$ cat config.mk
export PLATFORM = asap7
export DESIGN_NAME = csr_rmw
export DESIGN_NICKNAME = d
export VERILOG_FILES = /design/src/rtl/csr_rmw.sv
export SDC_FILE = /design/constraint.sdc
export NUM_CORES = 1
export LEC_CHECK = 0
export ABC_CLOCK_PERIOD_IN_PS = 170
export BUFFER_PORTS_ARGS = -buffer_cell BUFx3_ASAP7_75t_R
export CAP_MARGIN = 20
export CORE_ASPECT_RATIO = 1.75
export CORE_MARGIN = 1.5
export CORE_UTILIZATION = 25
export CORNER = BC
export CTS_BUF_LIST = BUFx8_ASAP7_75t_R
export CTS_CLUSTER_DIAMETER = 50
export CTS_CLUSTER_SIZE = 30
export DETAILED_ROUTE_END_ITERATION = 12
export PLACE_DENSITY = 0.42
export SETUP_SLACK_MARGIN = 2.0
export SLEW_MARGIN = 20
export SYNTH_ARGS = -nofsm -noshare
export SYNTH_HDL_FRONTEND = slang
export SYNTH_SLANG_ARGS = --single-unit
$ cat constraint.sdc
# times in ps, capacitances in fF
create_clock -name clock -period 170 [get_ports clock]
set_input_delay 25.5 -clock clock [delete_from_list [all_inputs] [get_ports clock]]
set_output_delay 25.5 -clock clock [all_outputs]
set_load 1 [all_outputs]
$ cat src/rtl/csr_rmw.sv
`default_nettype none
// ============================================================================
// Module   : csr_rmw
// Brief    : Zicsr read-modify-write sequencer feeding the CSR storage block.
//            Optional read-only/reserved-op blocking via CSR_RO_CHECK_EN.
// Revision : 1.0
// ============================================================================
module csr_rmw #(
    parameter int XLEN = 32
) (
    input  logic            clock,
    input  logic            reset,
    input  logic            req_valid,
    output logic            req_ready,
    input  logic [2:0]      req_funct3,
    input  logic [4:0]      req_rs1,
    input  logic [11:0]     req_addr,
    input  logic [XLEN-1:0] req_rs1_data,
    output logic            resp_valid,
    input  logic            resp_ready,
    output logic [XLEN-1:0] resp_rdata,
    output logic            resp_illegal,
    output logic            csr_s_csr,
    output logic            csr_s_csrsc,
    output logic [4:0]      csr_rs1,
    output logic [11:0]     csr_addr,
    output logic [XLEN-1:0] csr_data_w,
    input  logic [XLEN-1:0] csr_data_r
);

    typedef enum logic [1:0] {
        S_IDLE  = 2'd0,
        S_READ  = 2'd1,
        S_WRITE = 2'd2,
        S_RESP  = 2'd3
    } state_t;

    state_t          r_state;
    state_t          w_state_nxt;
    logic [1:0]      r_op;
    logic [4:0]      r_rs1;
    logic [11:0]     r_addr;
    logic [XLEN-1:0] r_operand;
    logic [XLEN-1:0] r_old;
    logic            w_accept;
    logic            w_illegal;
    logic            w_strobe;
    logic [XLEN-1:0] w_new;
    logic [XLEN-1:0] w_operand;

    assign w_accept  = req_valid && (r_state == S_IDLE);
    // Immediate forms carry a zero-extended uimm in the rs1 field.
    assign w_operand = req_funct3[2] ? {{(XLEN-5){1'b0}}, req_rs1} : req_rs1_data;

    always_comb begin
        w_new = csr_data_r;
        case (r_op)
            2'b01:   w_new = r_operand;
            2'b10:   w_new = csr_data_r | r_operand;
            2'b11:   w_new = csr_data_r & ~r_operand;
            default: w_new = csr_data_r;
        endcase
    end

`ifdef CSR_RO_CHECK_EN
    logic r_illegal;

    // Read-only space is only an error when the CSR block would actually write.
    assign w_illegal = (r_op == 2'b00) ||
                       ((r_addr[11:10] == 2'b11) &&
                        ((r_op == 2'b01) || (r_op[1] && (r_rs1 != 5'd0))));

    always_ff @(posedge clock) begin
        if (reset) begin
            r_illegal <= 1'b0;
        end else if (r_state == S_WRITE) begin
            r_illegal <= w_illegal;
        end
    end

    assign resp_illegal = (r_state == S_RESP) && r_illegal;
`else
    assign w_illegal    = 1'b0;
    assign resp_illegal = 1'b0;
`endif

    assign w_strobe = (r_state == S_WRITE) && (r_op != 2'b00) && !w_illegal;

    always_ff @(posedge clock) begin
        if (reset) begin
            r_state   <= S_IDLE;
            r_op      <= 2'b00;
            r_rs1     <= 5'd0;
            r_addr    <= 12'd0;
            r_operand <= '0;
            r_old     <= '0;
        end else begin
            r_state <= w_state_nxt;
            if (w_accept) begin
                r_op      <= req_funct3[1:0];
                r_rs1     <= req_rs1;
                r_addr    <= req_addr;
                r_operand <= w_operand;
            end
            if (r_state == S_WRITE) begin
                r_old <= csr_data_r;
            end
        end
    end

    always_comb begin
        w_state_nxt = r_state;
        req_ready   = 1'b0;
        resp_valid  = 1'b0;
        csr_s_csr   = 1'b0;
        csr_s_csrsc = 1'b0;
        csr_data_w  = '0;
        case (r_state)
            S_IDLE: begin
                req_ready = 1'b1;
                if (req_valid) w_state_nxt = S_READ;
            end
            S_READ: begin
                w_state_nxt = S_WRITE;
            end
            S_WRITE: begin
                csr_s_csr   = w_strobe;
                csr_s_csrsc = r_op[1];
                csr_data_w  = w_new;
                w_state_nxt = S_RESP;
            end
            S_RESP: begin
                resp_valid = 1'b1;
                if (resp_ready) w_state_nxt = S_IDLE;
            end
            default: w_state_nxt = S_IDLE;
        endcase
    end

    assign csr_rs1    = r_rs1;
    assign csr_addr   = r_addr;
    assign resp_rdata = r_old;

endmodule
`default_nettype wire

== Word-level counts from Yosys, hierarchy flattened ==
Cells that the tools add are included.

* Mux-type cells: 10
* Divide/modulo/power cells: 0
* $lt $le $gt $ge: 0
* Equality and inequality tests: 8
* Bitwise gates (word level): 3
* Multiply operators: 0
* Shift operators: 0
* Add/subtract/negate cells: 0
* Reduce and logical (&&, ||, !) cells: 5

{| class="wikitable"
|+ Operator list
! operator !! count
|-
| $pmux 32 s3 || 1
|-
| $mux 32 || 2
|-
| $and 32x32->32 || 1
|-
| $not 32->32 || 1
|-
| $or 32x32->32 || 1
|-
| $eq 2x2->1 const B || 4
|-
| $pmux 2 s4 || 1
|-
| $eq 2x1->1 const B || 2
|-
| $mux 1 || 4
|-
| $mux 2 || 2
|-
| $ne 2x2->1 const B || 2
|-
| $logic_and 1x1->1 || 2
|-
| $logic_not 2->1 || 1
|-
| $reduce_and 2->1 || 1
|-
| $reduce_bool 2->1 || 1
|}

* Bits in writable memories: 0
* Input bits: 88
* Word-level logic and storage cells: 32
* Memory bits (read-only): 0
* Memories kept: 0
* Output and inout bits: 86
* Register bits after elaboration: 85
* Bits in latches: 0

== Longest topological paths before layout ==
Gate-level depths: netlist (run 1).

* Depth after elaboration: 4
* Gate-level depth with buffers: 6
* Depth with buffers taken out: 4

== Worst setup path after synthesis (run 1) ==
OpenSTA, ideal clock, no wires.

* Path type: register to output
* From: register r_op[0]
* To: output port csr_data_w[14]
* Required time: 144.5 ps
* Arrival time: 134.0 ps
* Path buffers: 2
* Stages on the path, launching flop included: 7
* Slack: 10.5 ps
* Path through: DFFHQNx1 -> BUFx6f -> INVx2 -> BUFx2 -> OA21x2 -> OA211x2 -> NOR2x1

* Word-level cells in the longest chain between the ends: 3
* Elaborated cells between the ends (all ways): 5
* Classes of those cells: eq/ne: 3; mux: 2

{| class="wikitable"
|+ Ends and longest elaborated chain
! item !! RTL line !! text
|-
| from (decl) || 40 || <nowiki>logic [1:0] r_op;</nowiki>
|-
| from (signal assigned) || 100 || <nowiki>r_op <= req_funct3[1:0];</nowiki>
|-
| $eq 2x2->1 or $eq 2x1->1 (tied branches) || 57 || <nowiki>case (r_op)</nowiki>
|-
| $pmux 32 s3 (*) || 57 ||
|-
| $mux 32 (*) || 118 || <nowiki>case (r_state)</nowiki>
|-
| to (decl) || 27 || <nowiki>output logic [XLEN-1:0] csr_data_w,</nowiki>
|}

Every way passes the cells marked *; elsewhere a longest branch is shown, timed or not.

== Worst setup path in the final report (run 1) ==
* From: register r_op[0]
* To: output port csr_data_w[16]

Same word-level chain as after synthesis.

==> results of run 1 <==
==> cell type report <==
type                    count  area, um2
multi-input cells         388      38.58
clock buffers              11      1.925
flip-flops and latches     85      24.82
clock inverters             5     0.3208
tie cells                   1    0.04374
fillers                  1393      181.7
inverters                  66      3.018
repair buffers            256      25.73
well taps                 164      4.782
==> what timing repair did <==
item                                   4_1_cts  5_1_grt
setup buffers                                8       10
endpoints found under the hold margin       19        0
cloned                                       1       15
pin swaps                                    1       34
setup endpoints to repair                   36       85
gates resized for setup                     11       51
hold buffers                                20        0
==> cell usage in the layout (no fill, tap or decap) <==
cell / count
NOR2x1_ASAP7_75t_R: 50
BUFx8_ASAP7_75t_R: 11
AND2x2_ASAP7_75t_R: 16
XOR2x2_ASAP7_75t_R: 1
AND3x4_ASAP7_75t_R: 2
NAND2x1_ASAP7_75t_R: 44
BUFx2_ASAP7_75t_R: 20
OA211x2_ASAP7_75t_R: 77
AOI221x1_ASAP7_75t_R: 5
INVx1_ASAP7_75t_R: 63
TIELOx1_ASAP7_75t_R: 1
NAND2x2_ASAP7_75t_R: 1
AO22x1_ASAP7_75t_R: 6
AOI21x1_ASAP7_75t_R: 1
BUFx12f_ASAP7_75t_R: 10
INVx4_ASAP7_75t_R: 3
DFFHQNx2_ASAP7_75t_R: 2
OR3x1_ASAP7_75t_R: 53
BUFx4_ASAP7_75t_R: 1
BUFx3_ASAP7_75t_R: 192
AND3x2_ASAP7_75t_R: 1
BUFx4f_ASAP7_75t_R: 2
NOR3x1_ASAP7_75t_R: 1
AND2x4_ASAP7_75t_R: 2
INVx2_ASAP7_75t_R: 3
AO21x1_ASAP7_75t_R: 17
DFFHQNx1_ASAP7_75t_R: 83
INVx3_ASAP7_75t_R: 2
OA21x2_ASAP7_75t_R: 49
NOR2x2_ASAP7_75t_R: 4
OR2x2_ASAP7_75t_R: 24
AND3x1_ASAP7_75t_R: 34
BUFx6f_ASAP7_75t_R: 31
==> Yosys cell counts, types with 2 or more instances <==
master	instances	area (um2)
INVx1_ASAP7_75t_R	62	2.712
OR2x2_ASAP7_75t_R	24	2.100
AND2x2_ASAP7_75t_R	17	1.487
AND3x1_ASAP7_75t_R	34	2.974
AOI221x1_ASAP7_75t_R	5	1.021
NAND2x1_ASAP7_75t_R	45	3.937
NOR2x1_ASAP7_75t_R	54	4.724
INVx3_ASAP7_75t_R	2	0.1458
BUFx12f_ASAP7_75t_R	3	0.7873
OA21x2_ASAP7_75t_R	49	5.001
BUFx2_ASAP7_75t_R	28	2.041
BUFx4f_ASAP7_75t_R	2	0.2333
BUFx6f_ASAP7_75t_R	6	0.8748
OR3x1_ASAP7_75t_R	53	4.636
AO21x1_ASAP7_75t_R	17	1.487
AO22x1_ASAP7_75t_R	6	0.7873
DFFHQNx1_ASAP7_75t_R	85	24.79
INVx2_ASAP7_75t_R	2	0.1166
BUFx3_ASAP7_75t_R	13	1.137
OA211x2_ASAP7_75t_R	77	8.981
==> sequential cells by signal, summed over array words and instances, names as in the netlist <==
register	flops
r_state	2
resp_rdata	32
csr_rs1	5
r_op	2
csr_addr	12
r_operand	32
==> worst max-delay path, delay by kind of cell, from the launching register on <==
family,cells,cell delay [ps]
flip-flops,1,51
AND/OR/NAND/NOR,2,34
buffers and inverters,2,33
AO/OA/AOI/OAI,1,26
==> through the flow <==
step / cell area, um2 / instances / hold slack [ps] / util (%)
detailed placement: 89.64 / 907 / 34.48 / 31.90
floorplan: 70.80 / 590 / 20.23 / -
global route: 99.22 / 976 / 0.5406 / 35.31
global placement: 89.64 / 907 / 34.53 / 31.90
CTS: 94.80 / 952 / 1.040 / 33.74
finish: 99.22 / 976 / 3.366 / 35.31
==> power groups by stage <==
stage               clock (uW)  sequential, uW  combinational (uW)
floorplan                    0             893                 466
CTS                        605             877                 718
global placement             0             901                 677
detailed placement           0             900                 680
global route               631             879                 827
finish                     591             877                 790
==> cell families (layout without fill, tap and decap cells) <==
| kind of cell | Yosys count | in the layout |
|---|---|---|
| DFF | 85 | 85 |
| and+or+nand+nor | 230 | 232 |
| xor gates and xnor gates | 1 | 1 |
| buffers and inverters | 118 | 338 |
| other | 1 | 1 |
| AOI/OAI and AO/OA | 155 | 155 |
==> how the worst max path moves through the flow <==
stage	from	to	slack, ps	depth (start not counted)
2_1_floorplan	r_op[0]$_SDFFE_PP0P_	csr_data_w[14]	11	6
3_3_place_gp	r_op[0]$_SDFFE_PP0P_	csr_data_w[16]	-4	5
3_5_place_dp	r_op[0]$_SDFFE_PP0P_	csr_data_w[31]	-6	5
4_1_cts	r_op[0]$_SDFFE_PP0P_	csr_data_w[31]	-56	5
5_1_grt	r_op[0]$_SDFFE_PP0P_	csr_data_w[1]	-64	7
6_report	r_op[0]$_SDFFE_PP0P_	csr_data_w[16]	-57	5
==> per-layer routing <==
layer	vias up	track usage, %	share of wire (%)
M7	-	0	0
M1	2428	-	-
M5	0	2.755	4.4
M3	349	13.74	48
M4	86	3.901	11
M6	0	0	0
M2	3295	13.06	37
==> results_tabular.tex, run 1 <==
\begin{tabular}{lr}
\hline
Metric & Value \\
\hline
\multicolumn{2}{l}{\textbf{Worst hold path}} \\
End point of the worst hold path & r\_op[1]\$\_SDFFE\_PP0P\_ \\
Cell depth of the worst hold path & 2 \\
Hold\_sp & req\_funct3[1] \\
Worst min-delay path class & in2reg \\
\multicolumn{2}{l}{\textbf{Detailed routing}} \\
Total Wirelength & between 2000 and 2500 um \\
Routed length per placed instance & approximately 2.4 um \\
Number of nets with antenna violations after detailed routing & 0 \\
DRC violations left & 0 \\
Vias after detailed routing & a little over 6k \\
Mean number of vias per cell & about 6.3 \\
M3 wire len & between 1000 and 1500 um \\
Drt pass-1 iters & 4 \\
M4 wire length & approximately 250 um \\
Number of DRC markers in iteration 0 & between 90 and 100 \\
Post-route M2 wirelength & about 870 um \\
\multicolumn{2}{l}{\textbf{Critical path}} \\
Launching point of the worst reg2reg path & r\_state[1]\$\_SDFFE\_PP0P\_ \\
Critical path data arrival time & 201 ps \\
Category of the worst setup path launch point & flop \\
Delay of the slowest critical-path stage & between 50 and 60 ps \\
Required time at the endpoint of the critical path & 145 ps \\
Critical Path Sink Type & output port \\
Worst flop-to-flop path endpoint & csr\_addr[4]\$\_SDFFE\_PP0P\_ \\
Critical-path cell list & BUFx12f, OR3x1, OA211x2, NOR2x1, BUFx3 \\
Kind of critical path & reg2out \\
Cell depth of the worst flop-to-flop path & 8 \\
Largest fanout on the critical path & 29 \\
Setup slack of the worst register-to-register path & -16 ps \\
Slowest stage cell on the critical path & DFFHQNx2\_ASAP7\_75t\_R \\
\multicolumn{2}{l}{\textbf{GRT}} \\
Global route overflow & 0 \\
Pin count of the biggest net entering global routing & 37 \\
Global-route wire length before repair & about 3300 um \\
Overall global routing resource usage & approximately 6.8\% \\
Number of global-route vias before repair & around 5.7k \\
\multicolumn{2}{l}{\textbf{Yosys}} \\
Post-synthesis sequential area ratio & approximately a third \\
Number of register bits inferred by synthesis & 85 \\
Mapped Nets & $\sim$680 \\
Post-synthesis share of cell area spent on full adders, half adders and majority gates & 0\% \\
Number of warnings issued by yosys & 1 \\
Post-synthesis cell count & 590 \\
Mapped cell area & approximately 71 um2 \\
Distinct cell type count of the synthesized netlist & 26 \\
XOR/XNOR Fraction of Synth Area & 0.2265\% \\
Average footprint of a synthesized cell & 0.1200 um2 \\
Compound-cell area share of the yosys netlist & 24.57\% \\
Combinational family with the most area after synthesis & simple AND/OR/NAND/NOR gates \\
Simple-gate share of the synthesized area & 28.77\% \\
Fraction of registers with async set or reset after synthesis & 0\% \\
Main flop type after synthesis & DFFHQNx1\_ASAP7\_75t\_R \\
\multicolumn{2}{l}{\textbf{Pwr}} \\
Areal power density over the cells & roughly 23000 nW/um2 \\
Register share of total power & between 30\% and 40\% \\
Combinational group share of total power & a little over a third \\
VDD IR max & between 5 and 6 mV \\
Net Sw Power & about 650 uW \\
Clock group share of total power & a little over a quarter \\
Overall power after layout & around 2300 uW \\
Internal power & roughly 1600 uW \\
Net Sw Frac & between 20 and 30\% \\
Leakage power figure & a little under 0.07 uW \\
\multicolumn{2}{l}{\textbf{STA}} \\
Worst setup margin & -56.86 ps \\
Worst Clk Skew & 2.782 ps \\
Number of failing hold endpoints at the final stage & 0 \\
Setup repair after global routing missed its margin & true \\
Transition time at the pin with the least slew margin & 68.25 ps \\
Sum Neg Setup Slack & -2312 ps \\
Final critical-path share of the clock period & 133.4\% \\
Final setup vio count & between 80 and 90 \\
Shortest period the worst path allows & about 230 ps \\
Slew Viols, Final & 0 \\
Tightest slew margin relative to the limit & about 80\% \\
Maximum frequency from static timing analysis & between 4 and 5 GHz \\
\multicolumn{2}{l}{\textbf{Placed design}} \\
Routability cong. & between 0.5 and 0.6 \\
Count of port buffers added during placement & about 170 \\
Pre-CTS worst setup slack & -6.180 ps \\
HPWL after DPL & approximately 1700 um \\
\multicolumn{2}{l}{\textbf{Status}} \\
Failing checks & negative setup slack \\
Outcome & complete, but fails checks \\
\multicolumn{2}{l}{\textbf{CTS}} \\
Max clock buf depth & 2 \\
Clock tree from TritonCTS & done \\
Clock transition at path regs & around 13 ps \\
H-tree levels & 3 \\
Total CTS buffers & 9 \\
Clock sink count & 85 \\
Later-pin clock latency in the skew report & 44 ps \\
CTS root buffer & BUFx8\_ASAP7\_75t\_R \\
\multicolumn{2}{l}{\textbf{Floorplanning}} \\
Effective utilization at floorplan & between 20 and 30\% \\
Boundary pin count & approximately 170 \\
Die Y & between 20 and 30 um \\
Cell row count & 82 \\
Die footprint & 397.1 um2 \\
Chip Width & between 15 and 20 um \\
Core ar. & between 200 and 300 um2 \\
\multicolumn{2}{l}{\textbf{Layout}} \\
Post-layout net count & approximately 900 \\
Growth of design area from synthesis to finish & 40.14\% \\
Antenna Cells & 0 \\
Fraction of layout cells with a size suffix above 1 & a little under three fifths \\
\multicolumn{2}{l}{\textbf{Flow run}} \\
Max-cap viol count & 0 \\
\hline
\end{tabular}
Note: power is estimated with default switching activity, not from simulation.
==> run 2, diff against run 1 <==
- CORE_UTILIZATION: 25 -> 50
- PLACE_DENSITY: 0.42 -> 0.75
==> run 2 against run 1 <==
  * The run still ends with negative setup slack unresolved
  * Die area decreased by 43%
  * Utilization grew 34 points
  * Clock power about the same
  * Register-to-register slack better by 9 ps
  * Critical endpoint is now csr_data_w[13]
==> results_tabular.tex, run 2 (synthesis gave the netlist of run 1 again) <==
\begin{tabular}{lr}
\hline
Metric & Value \\
\hline
\multicolumn{2}{l}{\textbf{Detailed routing}} \\
Routed length per placed instance & 2.218 um (-8.5\%) \\
Post-route M2 wirelength & 662 um (-24\%) \\
DRC violations left & 0 (unchanged) \\
Number of DRC markers in iteration 0 & 149 (+54\%) \\
M3 wire len & 1053 um (-7.6\%) \\
Drt pass-1 iters & 3 (-1) \\
Mean number of vias per cell & 6.723 (+6.5\%) \\
Vias after detailed routing & 6131 (-0.44\%) \\
Number of nets with antenna violations after detailed routing & 0 (unchanged) \\
Total Wirelength & 2023 um (-15\%) \\
Uppermost signal routing layer after detailed routing & M5 \\
M4 wire length & 188 um (-26\%) \\
\multicolumn{2}{l}{\textbf{Critical path}} \\
Slowest stage cell on the critical path & DFFHQNx2\_ASAP7\_75t\_R \\
Critical path data arrival time & 199 ps (-3 ps) \\
Critical-path cell list & BUFx12f, BUFx3, NAND2x1, OA211x2, NOR2x1, BUFx3 \\
Required time at the endpoint of the critical path & 145 ps (about the same) \\
Worst flop-to-flop path endpoint & r\_operand[11]\$\_SDFFE\_PP0P\_ \\
Critical path capture point & csr\_data\_w[13] \\
Kind of critical path & reg2out \\
Largest fanout on the critical path & 25 (-14\%) \\
Cell depth of the worst flop-to-flop path & 7 (-1) \\
Launching point of the worst reg2reg path & r\_state[1]\$\_SDFFE\_PP0P\_ \\
Setup slack of the worst register-to-register path & -7 ps (+9 ps) \\
Critical Path Sink Type & output port \\
Startpoint of the worst setup timing path & r\_op[0]\$\_SDFFE\_PP0P\_ \\
Category of the worst setup path launch point & flop \\
Delay of the slowest critical-path stage & 56 ps (+5 ps) \\
Top cell by count, worst path & BUFx3\_ASAP7\_75t\_R \\
\multicolumn{2}{l}{\textbf{Floorplanning}} \\
Effective utilization at floorplan & 51.32\% (+26 points) \\
Chip Width & 12.00 um (-24\%) \\
Die Y & 18.74 um (-26\%) \\
Core ar. & 138.0 um2 (-51\%) \\
Boundary pin count & 174 (unchanged) \\
Die footprint & 224.8 um2 (-43\%) \\
Cell row count & 57 (-30\%) \\
\multicolumn{2}{l}{\textbf{CTS}} \\
Clock transition at path regs & 16 ps (+2 ps) \\
Max clock buf depth & 2 (unchanged) \\
Total CTS buffers & 9 (unchanged) \\
Later-pin clock latency in the skew report & 41 ps (-2 ps) \\
Clock sink count & 85 (unchanged) \\
H-tree levels & 3 (unchanged) \\
CTS root buffer & BUFx8\_ASAP7\_75t\_R \\
Clock tree from TritonCTS & done \\
\multicolumn{2}{l}{\textbf{STA}} \\
Maximum frequency from static timing analysis & 4.463 GHz (+1.3\%) \\
Worst hold-check slack & 1.290 ps (-2.076 ps) \\
Transition time at the pin with the least slew margin & 85.09 ps (+16.84 ps) \\
Worst Clk Skew & 2.659 ps (-0.1223 ps) \\
Setup repair after global routing missed its margin & true \\
Number of failing hold endpoints at the final stage & 0 (unchanged) \\
Final critical-path share of the clock period & 131.8\% (-1.7 points) \\
Shortest period the worst path allows & 224.1 ps (-2.807 ps) \\
Slew Viols, Final & 0 (unchanged) \\
Tightest slew margin relative to the limit & 73.41\% (-5.3 points) \\
Worst setup margin & -54.06 ps (+2.807 ps) \\
Final setup vio count & 58 (-32\%) \\
\multicolumn{2}{l}{\textbf{GRT}} \\
Global route overflow & 0 (unchanged) \\
Global-route wire length before repair & 2965 um (-11\%) \\
Pin count of the biggest net entering global routing & 53 (+43\%) \\
Overall global routing resource usage & 10.17\% (+3.3 points) \\
Number of global-route vias before repair & 5864 (+3.1\%) \\
\multicolumn{2}{l}{\textbf{Layout}} \\
Antenna Cells & 0 (unchanged) \\
Most frequent standard cell in the layout excluding fill and tap cells & BUFx3\_ASAP7\_75t\_R \\
Filler instances & 757 (-46\%) \\
Share of the core filled with cells in the final layout & 69.78\% (+34 points) \\
Count of placed standard cells in the final layout, fillers left out & 912 (-6.6\%) \\
Commonest cells after routing, fill and taps aside & 189 x BUFx3\_ASAP7\_75t\_R, 82 x DFFHQNx1\_ASAP7\_75t\_R, 77 x OA211x2\_ASAP7\_75t\_R \\
Post-layout net count & 881 (-1.6\%) \\
Total non-filler cell area in the finished layout & 96.27 um2 (-3.0\%) \\
Growth of design area from synthesis to finish & 35.98\% \\
Fraction of layout cells with a size suffix above 1 & 55.39\% (-0.52 points) \\
\multicolumn{2}{l}{\textbf{Placed design}} \\
Routability cong. & 0.5992 (+9.0\%) \\
Post-Place Cell Area & 87.70 um2 (-2.2\%) \\
HPWL after DPL & 1489 um (-14\%) \\
Number of placed instances, taps included & 857 (-5.5\%) \\
Count of port buffers added during placement & 172 (unchanged) \\
\multicolumn{2}{l}{\textbf{Worst hold path}} \\
Hold\_sp & req\_addr[3] \\
Worst min-delay path class & in2reg \\
\multicolumn{2}{l}{\textbf{Pwr}} \\
Leakage power figure & 0.06657 uW (-2.0\%) \\
VDD IR max & 8.241 mV (+50\%) \\
Overall power after layout & 2230 uW (-1.2\%) \\
Areal power density over the cells & 23160 nW/um2 (+1.8\%) \\
\multicolumn{2}{l}{\textbf{Flow run}} \\
Max-cap viol count & 0 (unchanged) \\
\multicolumn{2}{l}{\textbf{Status}} \\
Outcome & complete, but fails checks \\
Failing checks & negative setup slack \\
\hline
\end{tabular}
[run 2: layout make-up]
class / count / area, um2 / share of cell area (%)
inverters: 66 / 3.047 / 3.165
multi-input cells: 387 / 38.43 / 39.92
clock buffers: 10 / 1.750 / 1.817
clock inverters: 6 / 0.7582 / 0.7875
flip-flops and latches: 85 / 24.83 / 25.79
tie cells: 1 / 0.04374 / 0.04543
repair buffers: 242 / 24.03 / 24.96
well taps: 114 / 3.324 / 3.453
repair inverters: 1 / 0.05832 / 0.06058
[run 2: worst min path at each step]
stage	endpoint	slack (ps)	cells after the start
floorplan	r_state[0]$_SDFFE_PP0P_	20	1
global placement	r_state[0]$_SDFFE_PP0P_	33	2
detailed placement	r_state[0]$_SDFFE_PP0P_	34	2
CTS	csr_addr[5]$_SDFFE_PP0P_	0.7	2
global route	csr_rs1[2]$_SDFFE_PP0P_	0.3	2
finish	csr_addr[3]$_SDFFE_PP0P_	1	2
[run 2: stage by stage]
stage	setup slack, ps	setup TNS, ps
after CTS	-48.77	-1556
after floorplan	10.51	0
final	-54.06	-1633
after global placement	-1.982	-13.78
after detailed placement	-3.800	-44.81
after global routing	-56.56	-1876
[run 2: routing by layer]
metal  up-vias  GRT usage, %
M4          95         4.242
M6           0             0
M7           -             0
M5           0         3.965
M2        3269         18.68
M1        2398             -
M3         369         22.41
[run 2: critical path, delay by kind of cell, from the launching register on]
family	cells	cell delay (ps)
AO/OA/AOI/OAI	1	20
buffers and inverters	3	57
flip-flops	1	56
AND/OR/NAND/NOR	2	16
[run 2: what timing repair did]
action                                 CTS  global route
setup endpoints to repair               36            86
cloned                                   0            11
endpoints found under the hold margin    2             8
setup buffers                            9             9
pin swaps                                2            23
hold buffers                             2             8
resized for setup                       17            45
[run 2: power breakdown]
part	total (uW)	internal, uW	switching (uW)
Combinational	761	440	322
Clock	592	290	302
Sequential	877	842	34.6
Total	2230	1570	658
==> run 3, diff against run 2 <==
- SKIP_CTS_REPAIR_TIMING: default -> 1
==> run 3 against run 2 <==
  * The run still ends with negative setup slack unresolved
  * Fmax rose by 0.77%
  * Worst setup slack better by 1.7 ps
  * Sequential share of layout area grew 1.2 points
  * Via count is 3.6% lower
  * Flip-flop and latch count did not move
  * Clock-buffer cell count stayed put
  * Utilization is 3.1 points lower
  * Register-to-register slack better by 11 ps
  * Hold slack improved by 0.073 ps
  * Power fell by 3.6%
  * Clock power fell by 0.7%
  * Critical path type unchanged
  * Largest power group unchanged
==> results_tabular.tex, run 3 (synthesis gave the netlist of run 1 again) <==
\begin{tabular}{lr}
\hline
Metric & Value \\
\hline
\multicolumn{2}{l}{\textbf{Status}} \\
Failing checks & negative setup slack \\
Outcome & complete, but fails checks \\
\multicolumn{2}{l}{\textbf{Layout}} \\
Filler instances & 796 (+5.2\%) \\
Most frequent standard cell in the layout excluding fill and tap cells & BUFx3\_ASAP7\_75t\_R \\
Multi-input gate area & 38.04 um2 (-1.0\%) \\
Growth of design area from synthesis to finish & 29.88\% \\
Fraction of layout cells with a size suffix above 1 & 53.38\% (-2.0 points) \\
Commonest cells after routing, fill and taps aside & 188 x BUFx3\_ASAP7\_75t\_R, 81 x DFFHQNx1\_ASAP7\_75t\_R, 77 x OA211x2\_ASAP7\_75t\_R \\
Post-layout net count & 853 (-3.2\%) \\
Sequential Area & 24.84 um2 (about the same) \\
Antenna Cells & 0 (unchanged) \\
\multicolumn{2}{l}{\textbf{Placed design}} \\
Count of port buffers added during placement & 172 (unchanged) \\
Routability cong. & 0.5992 (unchanged) \\
HPWL after DPL & 1489 um (unchanged) \\
\multicolumn{2}{l}{\textbf{Worst hold path}} \\
Worst min-delay path class & in2reg \\
\multicolumn{2}{l}{\textbf{CTS}} \\
CTS root buffer & BUFx8\_ASAP7\_75t\_R \\
Clock tree from TritonCTS & done \\
Later-pin clock latency in the skew report & 41 ps (about the same) \\
Clock transition at path regs & 17 ps (about the same) \\
Max clock buf depth & 2 (unchanged) \\
H-tree levels & 3 (unchanged) \\
Clock sink count & 85 (unchanged) \\
Total CTS buffers & 9 (unchanged) \\
\multicolumn{2}{l}{\textbf{Floorplanning}} \\
Effective utilization at floorplan & 51.32\% (unchanged) \\
Boundary pin count & 174 (unchanged) \\
Die Y & 18.74 um (unchanged) \\
Core ar. & 138.0 um2 (unchanged) \\
Chip Width & 12.00 um (unchanged) \\
Die footprint & 224.8 um2 (unchanged) \\
Cell row count & 57 (unchanged) \\
\multicolumn{2}{l}{\textbf{GRT}} \\
Global route overflow & 0 (unchanged) \\
Number of global-route vias before repair & 5803 (-1.0\%) \\
Global-route wire length before repair & 2914 um (-1.7\%) \\
Overall global routing resource usage & 9.977\% (-0.19 points) \\
Pin count of the biggest net entering global routing & 53 (unchanged) \\
\multicolumn{2}{l}{\textbf{Detailed routing}} \\
Vias after detailed routing & 5909 (-3.6\%) \\
DRC violations left & 0 (unchanged) \\
Total Wirelength & 1897 um (-6.2\%) \\
Number of DRC markers in iteration 0 & 203 (+36\%) \\
Number of nets with antenna violations after detailed routing & 0 (unchanged) \\
Routed length per placed instance & 2.146 um (-3.3\%) \\
Drt pass-1 iters & 4 (+1) \\
Mean number of vias per cell & 6.684 (-0.57\%) \\
\multicolumn{2}{l}{\textbf{Critical path}} \\
Critical path data arrival time & 197 ps (-2 ps) \\
Largest fanout on the critical path & 7 (-72\%) \\
Critical Path Sink Type & output port \\
Kind of critical path & reg2out \\
Required time at the endpoint of the critical path & 145 ps (about the same) \\
Category of the worst setup path launch point & flop \\
\multicolumn{2}{l}{\textbf{STA}} \\
Final setup vio count & 35 (-40\%) \\
Shortest period the worst path allows & 222.3 ps (-1.719 ps) \\
Slew Viols, Final & 0 (unchanged) \\
Worst setup margin & -52.34 ps (+1.719 ps) \\
Transition time at the pin with the least slew margin & 78.92 ps (-6.162 ps) \\
Final critical-path share of the clock period & 130.8\% (-1.0 points) \\
Tightest slew margin relative to the limit & 75.34\% (+1.9 points) \\
Setup repair after global routing missed its margin & true \\
Sum Neg Setup Slack & -1582 ps (+51.15 ps) \\
Worst hold-check slack & 1.363 ps (+0.07287 ps) \\
Number of failing hold endpoints at the final stage & 0 (unchanged) \\
Worst Clk Skew & 2.947 ps (+0.2878 ps) \\
Maximum frequency from static timing analysis & 4.498 GHz (+0.77\%) \\
\multicolumn{2}{l}{\textbf{Pwr}} \\
Areal power density over the cells & 23370 nW/um2 (+0.91\%) \\
Leakage power figure & 0.06210 uW (-6.7\%) \\
VDD IR max & 7.709 mV (-6.5\%) \\
\multicolumn{2}{l}{\textbf{Flow run}} \\
Max-cap viol count & 0 (unchanged) \\
\hline
\end{tabular}
run 3: cell count changes in the layout (fill, tap and decap cells not counted), sizes merged:
cell,delta
BUF,-27
AND3,-1
run 3: critical path, stage by stage (launching register included):
cell and delay (ps):
DFFHQNx2_ASAP7_75t_R 55, BUFx4f_ASAP7_75t_R 22, XOR2x2_ASAP7_75t_R 30, AO22x1_ASAP7_75t_R 20, AND2x2_ASAP7_75t_R 15, BUFx3_ASAP7_75t_R 12
run 3: stage by stage:
step	instance area (um2)	std cells	total power, uW	setup WS [ps]	utilization (%)
after CTS	90.21	873	2131	-49.57	65.39
after global routing	91.96	884	2208	-56.09	66.66
after detailed placement	87.70	857	1559	-3.800	63.57
after global placement	87.70	857	1550	-1.982	63.57
final	91.96	884	2149	-52.34	66.66
after floorplan	70.80	590	1359	10.51	-
run 3: layer usage:
metal	up-vias	routed length, um	track usage (%)
M1	2340	-	-
M2	3139	640	18.41
M3	336	961	21.61
M4	94	170	4.294
M5	0	124	4.164
M6	0	0	0
M7	-	0	0
run 3: cell type report:
class                   count  share of cell area (%)
repair buffers            215                   21.85
clock buffers              10                   1.903
well taps                 114                   3.615
multi-input cells         386                   41.37
repair inverters            1                 0.06342
flip-flops and latches     85                   27.02
inverters                  66                   3.314
tie cells                   1                 0.04757
clock inverters             6                  0.8245
run 3: report_power, final:
group | internal [uW] | switching (uW)
sequential | 843 | 34.8
combinational | 384 | 300
clock | 290 | 298
total | 1520 | 633
run 3: path summary, 6_finish.rpt:
check	start	endpoint	slack, ps	cells after the start
setup reg to reg	r_state[1]$_SDFFE_PP0P_	csr_rs1[0]$_SDFFE_PP0P_	4	6
hold reg to reg	resp_rdata[26]$_SDFFE_PP0P_	resp_rdata[26]$_SDFFE_PP0P_	52	2
hold / removal	req_rs1[2]	csr_rs1[2]$_SDFFE_PP0P_	1	2
setup / recovery	r_op[0]$_SDFFE_PP0P_	csr_data_w[29]	-52	5
